File: src/rtl/op_sequencer.sv
// Sign-magnitude add/subtract/multiply sequencer: one-cycle add/sub, 15-cycle shift-add multiply,
// saturating 16-bit result with overflow and invalid-opcode flags held until the next accepted start.
module op_sequencer (
    input  logic        clk,
    input  logic        RST,
    input  logic        start,
    input  logic [2:0]  opcode,
    input  logic [15:0] operand_a,
    input  logic [15:0] operand_b,
    output logic        busy,
    output logic        done,
    output logic [15:0] result,
    output logic        overflow,
    output logic        err
);

    localparam logic [2:0] OP_ADD = 3'b010;
    localparam logic [2:0] OP_SUB = 3'b011;
    localparam logic [2:0] OP_MUL = 3'b100;

    typedef enum logic [1:0] {
        IDLE   = 2'd0,
        ADDSUB = 2'd1,
        MUL    = 2'd2,
        DONE   = 2'd3
    } state_t;

    state_t      state_q, state_d;
    logic [2:0]  op_q, op_d;
    logic [15:0] a_q, a_d;
    logic [15:0] b_q, b_d;
    logic [29:0] acc_q, acc_d;
    logic [3:0]  cnt_q, cnt_d;
    logic [15:0] result_q, result_d;
    logic        ovf_q, ovf_d;
    logic        err_q, err_d;
    logic        busy_q, busy_d;
    logic        done_q, done_d;

    logic        sign_b_eff_s;
    logic        addsub_sign_s;
    logic [15:0] addsub_mag_s;
    logic [29:0] partial_s;
    logic [29:0] acc_next_s;
    logic [16:0] addsub_pack_s;
    logic [16:0] mul_pack_s;

    // Packs {overflow, sign, magnitude}; zero magnitudes always come out as +0.
    function automatic logic [16:0] saturate(input logic sign, input logic [29:0] mag);
        logic [16:0] packed_v;
        if (mag == 30'd0) begin
            packed_v = 17'd0;
        end else if (mag > 30'd32767) begin
            packed_v = {1'b1, sign, 15'h7FFF};
        end else begin
            packed_v = {1'b0, sign, mag[14:0]};
        end
        return packed_v;
    endfunction

    // Arithmetic on the latched operands: signed-magnitude add and one multiply step.
    always_comb begin
        sign_b_eff_s = b_q[15] ^ (op_q == OP_SUB);
        if (a_q[15] == sign_b_eff_s) begin
            addsub_mag_s  = {1'b0, a_q[14:0]} + {1'b0, b_q[14:0]};
            addsub_sign_s = a_q[15];
        end else if (a_q[14:0] >= b_q[14:0]) begin
            addsub_mag_s  = {1'b0, a_q[14:0]} - {1'b0, b_q[14:0]};
            addsub_sign_s = a_q[15];
        end else begin
            addsub_mag_s  = {1'b0, b_q[14:0]} - {1'b0, a_q[14:0]};
            addsub_sign_s = sign_b_eff_s;
        end
        addsub_pack_s = saturate(addsub_sign_s, {14'd0, addsub_mag_s});
        if (b_q[cnt_q] == 1'b1) begin
            partial_s = {15'd0, a_q[14:0]} << cnt_q;
        end else begin
            partial_s = 30'd0;
        end
        acc_next_s = acc_q + partial_s;
        mul_pack_s = saturate(a_q[15] ^ b_q[15], acc_next_s);
    end

    // Next-state and next-output logic.
    always_comb begin
        state_d  = state_q;
        op_d     = op_q;
        a_d      = a_q;
        b_d      = b_q;
        acc_d    = acc_q;
        cnt_d    = cnt_q;
        result_d = result_q;
        ovf_d    = ovf_q;
        err_d    = err_q;
        busy_d   = busy_q;
        done_d   = 1'b0;
        case (state_q)
            IDLE: begin
                if (start) begin
                    op_d   = opcode;
                    a_d    = operand_a;
                    b_d    = operand_b;
                    acc_d  = 30'd0;
                    cnt_d  = 4'd0;
                    ovf_d  = 1'b0;
                    err_d  = 1'b0;
                    busy_d = 1'b1;
                    // Invalid codes share the one-cycle ADDSUB slot so all non-multiply ops finish alike.
                    if (opcode == OP_MUL) begin
                        state_d = MUL;
                    end else begin
                        state_d = ADDSUB;
                    end
                end else begin
                    state_d = IDLE;
                end
            end
            ADDSUB: begin
                state_d = DONE;
                if ((op_q == OP_ADD) || (op_q == OP_SUB)) begin
                    {ovf_d, result_d} = addsub_pack_s;
                    err_d = 1'b0;
                end else begin
                    result_d = 16'h0000;
                    ovf_d    = 1'b0;
                    err_d    = 1'b1;
                end
            end
            MUL: begin
                acc_d = acc_next_s;
                cnt_d = cnt_q + 4'd1;
                if (cnt_q == 4'd14) begin
                    state_d = DONE;
                    {ovf_d, result_d} = mul_pack_s;
                end else begin
                    state_d = MUL;
                end
            end
            DONE: begin
                state_d = IDLE;
                done_d  = 1'b1;
                busy_d  = 1'b0;
            end
            default: begin
                state_d = IDLE;
            end
        endcase
    end

    // State and output registers with asynchronous reset.
    always_ff @(posedge clk or posedge RST) begin
        if (RST) begin
            state_q  <= IDLE;
            op_q     <= 3'd0;
            a_q      <= 16'd0;
            b_q      <= 16'd0;
            acc_q    <= 30'd0;
            cnt_q    <= 4'd0;
            result_q <= 16'h0000;
            ovf_q    <= 1'b0;
            err_q    <= 1'b0;
            busy_q   <= 1'b0;
            done_q   <= 1'b0;
        end else begin
            state_q  <= state_d;
            op_q     <= op_d;
            a_q      <= a_d;
            b_q      <= b_d;
            acc_q    <= acc_d;
            cnt_q    <= cnt_d;
            result_q <= result_d;
            ovf_q    <= ovf_d;
            err_q    <= err_d;
            busy_q   <= busy_d;
            done_q   <= done_d;
        end
    end

    assign busy     = busy_q;
    assign done     = done_q;
    assign result   = result_q;
    assign overflow = ovf_q;
    assign err      = err_q;

endmodule
File: config.mk
export PLATFORM = ihp-sg13g2
export DESIGN_NAME = op_sequencer
export DESIGN_NICKNAME = d
export VERILOG_FILES = /design/src/rtl/op_sequencer.sv
export SDC_FILE = /design/constraint.sdc
export NUM_CORES = 1
export LEC_CHECK = 0
export BUFFER_PORTS_ARGS = -buffer_cell sg13g2_buf_2
export CAP_MARGIN = 25
export CORE_ASPECT_RATIO = 1.1
export CORE_UTILIZATION = 40
export DETAILED_ROUTE_END_ITERATION = 12
export PLACE_DENSITY = 0.67
export SYNTH_ARGS = -nofsm -noshare
export SYNTH_HDL_FRONTEND = slang
export SYNTH_SLANG_ARGS = --single-unit
File: constraint.sdc
create_clock -name clk -period 2.85 [get_ports clk]
set_input_delay 0 -clock clk [delete_from_list [all_inputs] [get_ports clk]]
set_output_delay 0 -clock clk [all_outputs]
set_load 0.03 [all_outputs]
==> run_results.csv <==
group,metric,value,unit
outcome,status,"complete, but fails checks",
outcome,violations,"max-fanout violations, negative setup slack",
setup_path,cp_slowest_cell,"or3_2",
drt,wl_metal4,3710,um
place,placed_area,0.0209,mm2
drt,drt_first_pass_iters,5,
sta,setup_violations,18,
drt,top_layer,"Metal5",
final_layout,seq_area,0.00446,mm2
global_routing,grt_max_degree,17,
die,core,0.0446,mm2
final_layout,final_area,0.0227,mm2
final_layout,layout-drive-gt1-share,9.59,%
worst_hold_path,worst_hold_path_type,"input port to async pin",
drt,ant_nets,0,
global_routing,track_usage,9.86,%
setup_path,worstReg2RegStart,"cnt_q[1]$_DFFE_PP0P_",
die,io_pins,58,
clock_tree,clockBufferDepth,2,
sta,setup_slack,-314,ps
clock_tree,clkLatencyLatePin,310,ps
clock_tree,htreeDepth,4,
sta,finClkSkew,12.1,ps
place,io_buffers,57,
final_layout,area_growth,24.4,%
drt,drc,0,
setup_path,worstSetupPathType,"flop to flop",
final_layout,nets,1911,
sta,drv_slew,0,
die,die_area,0.0619,mm2
setup_path,critPathCaptureType,"flop",
drt,drtIter0Drc,901,
clock_tree,cts_tree,"done",
drt,wl_metal2,24100,um
sta,rsz0062_at_grt,"true",
synthesis,syn_area_per_cell,12.8,um2
setup_path,worstPathCellList,"buf_1 -> mux4_1 -> nor2_2 -> or3_2 -> buf_8 -> a22oi_1 -> nand4_1 -> o21ai_1 -> o21ai_1 -> a21o_2 -> a21o_2 -> and3_2 -> xnor2_1 -> and4_1 -> and4_1 -> nand4_1 -> buf_4 -> o21ai_1 -> buf_4 -> buf_8 -> o21ai_1",
final_layout,antenna_cells,0,
setup_path,worstPathMaxFanout,7,
setup_path,critical_path.max_stage_delay,260,ps
drt,routed-wl-metal3,18800,um
die,dieHeight,259,um
sta,hold_viol_final,0,
synthesis,syn_area,0.0183,mm2
die,die_w,239,um
setup_path,required,3030,ps
die,taps,0,
setup_path,worst_path_most_repeated_cell,"o21ai_1",
sta,min_period_over_period,111,%
synthesis,syn_inst,1426,
die,initial_core_util,41.0,%
final_layout,multi_input_area,0.0122,mm2
setup_path,ff2ff_setup_slack,-310,ps
global_routing,grt_pass1_vias,11400,
global_routing,overflow,0,
drt,vias,11900,
global_routing,grt_pass1_wl,73200,um
synthesis,synth_ff_type,"dfrbpq_1",
global_routing,antenna_found_initial,0,
final_layout,n_fill_cell,2652,
setup_path,startpoint_type,"flop",
clock_tree,clk_pin_slew,30,ps
synthesis,yosysSeqAreaShare,24.4,%
drt,routed_wl,46700,um
drt,viasPerCell,6.33,
flow_run,maxCapViolCount,0,
synthesis,ys_warn_count,1,
place,hpwl,38100,um
place,gp_congestion,0.531,
synthesis,ys_ff_latch,91,
clock_tree,cts_buffers,17,
sta,period_needed,3160,ps
clock_tree,cts-root-buf,"buf_8",
sta,drv_fanout,1,
setup_path,r2r-end,"result[8]$_DFFE_PP0P_",
sta,slew-limit-headroom,82.2,%
drt,wl_per_cell,24.9,um
synthesis,synth_fp_nets,1464,
setup_path,r2r.worst_path.cells,21,
sta,max_freq,316,MHz
setup_path,worstPathArrival,3350,ps
clock_tree,cts.sinks,91,
sta,worstMarginPinSlew,446,ps
die,rows,58,
synthesis,yosysUniqueCellTypes,39,
[sequential cells by signal, summed over array words and instances (netlist names), 2 cells and up]
name     cells
a_q         16
acc_q       30
b_q         16
result      16
state_q      2
op_q         3
cnt_q        4
[cell type report]
type                            count  area share [%]
Timing Repair Buffer              570            21.6
Clock inverter                      5           0.120
Sequential cell                    91            19.6
Clock buffer                       17            3.29
Multi-Input combinational cell   1132            53.8
Inverter                           61            1.48
[metrics by stage]
| step | instances | setup slack [ps] | hold WS, ps | TNS, ps | utilization, % |
|---|---|---|---|---|---|
| finish | 1876 | -314 | 61.7 | -5250 | 51.0 |
| global route | 1876 | -492 | 57.8 | -8430 | 51.0 |
| CTS | 1865 | -221 | 46.1 | -3450 | 50.7 |
| detailed placement | 1781 | -420 | 194 | -6760 | 46.8 |
| global placement | 1781 | -414 | 192 | -6750 | 46.8 |
| floorplan | 1426 | -11.2 | 109 | -66.7 | - |
[cell usage in the layout (no fill, tap or decap), types with 17 or more instances in the layout]
| cell | n |
|---|---|
| nor2_1 | 126 |
| a22oi_1 | 36 |
| nand3_1 | 47 |
| and2_1 | 44 |
| mux2_1 | 71 |
| buf_16 | 17 |
| nor3_1 | 35 |
| buf_2 | 95 |
| buf_1 | 419 |
| nand2_1 | 129 |
| a221oi_1 | 31 |
| and3_1 | 19 |
| dfrbpq_1 | 89 |
| dlygate4sd3_1 | 36 |
| mux4_1 | 17 |
| xnor2_1 | 60 |
| nand4_1 | 21 |
| or2_1 | 22 |
| o21ai_1 | 151 |
| inv_1 | 63 |
| nand2b_1 | 47 |
| nor2b_1 | 30 |
| a21oi_1 | 97 |
| a21o_1 | 43 |
[routing by layer]
layer / vias to the layer above / track usage [%]
Metal1: 5958 / -
Metal2: 5352 / 25.7
Metal3: 551 / 14.3
Metal4: 8 / 0.707
Metal5: - / 0
[timing repair]
| item | in CTS | in global routing |
|---|---|---|
| hold buffers | 36 | 0 |
| setup buffers | 26 | 15 |
| pin swaps | 34 | 35 |
| gates resized for setup | 31 | 9 |
| setup endpoints to repair | 18 | 22 |
| endpoints found under the hold margin | 39 | 0 |
[worst max-delay path by stage]
stage	start	to	slack (ps)	cells past startpoint
6_report	cnt_q[1]$_DFFE_PP0P_	result[8]$_DFFE_PP0P_	-310	21
5_1_grt	cnt_q[0]$_DFFE_PP0P_	result[9]$_DFFE_PP0P_	-490	23
4_1_cts	cnt_q[0]$_DFFE_PP0P_	result[5]$_DFFE_PP0P_	-220	21
3_5_place_dp	cnt_q[0]$_DFFE_PP0P_	result[5]$_DFFE_PP0P_	-420	21
3_3_place_gp	cnt_q[0]$_DFFE_PP0P_	result[5]$_DFFE_PP0P_	-410	22
2_1_floorplan	cnt_q[0]$_DFFE_PP0P_	result[5]$_DFFE_PP0P_	-10	22
[synthesized netlist by cell type (4+ instances only)]
library cell  number  share of area (%)
a221oi_1          31                2.5
and2_1            45                2.2
xor2_1            12               0.95
nand3b_1          10               0.69
nand3_1           47                2.3
nand2b_1          47                2.3
nor3_1            39                1.9
nor2_1           131                5.2
and3_1            19                1.3
nor2b_1           31                1.5
or2_1             23                1.1
xnor2_1           60                4.8
buf_8              8                1.0
nor4_1            13               0.77
inv_1             58                1.7
buf_2             14               0.69
o21ai_1          151                7.5
dfrbpq_1          91                 24
a21oi_1          100                5.0
buf_1            111                4.4
a22oi_1           36                2.1
or4_1              7               0.56
nand2_1          131                5.2
nor3_2             4               0.36
nand2_2            7               0.42
nand4_1           21                1.3
buf_4              6               0.48
or3_1             12               0.83
a21o_1            45                3.1
mux4_1            17                3.5
and4_1            12               0.95
mux2_1            72                7.1
[critical path, delay by kind of cell, from the launching register on]
| family | cells | cell delay (ps) |
|---|---|---|
| and+or+nand+nor | 7 | 1060 |
| muxes | 1 | 150 |
| xor gates and xnor gates | 1 | 110 |
| AOI/OAI and AO/OA | 7 | 910 |
| buffers and inverters | 5 | 620 |
| DFF | 1 | 230 |
[cells by family after synthesis]
| kind of cell | after synthesis | synth area share [%] |
|---|---|---|
| flip-flops | 91 | 24.4 |
| XOR/XNOR | 72 | 5.72 |
| multiplexers | 89 | 10.7 |
| AND/OR/NAND/NOR | 605 | 29.6 |
| buffers and inverters | 203 | 9.20 |
| AO/OA/AOI/OAI | 366 | 20.4 |
Power is not shown: default switching activity piles up to over one toggle a cycle in this logic, so the estimate is an artifact.
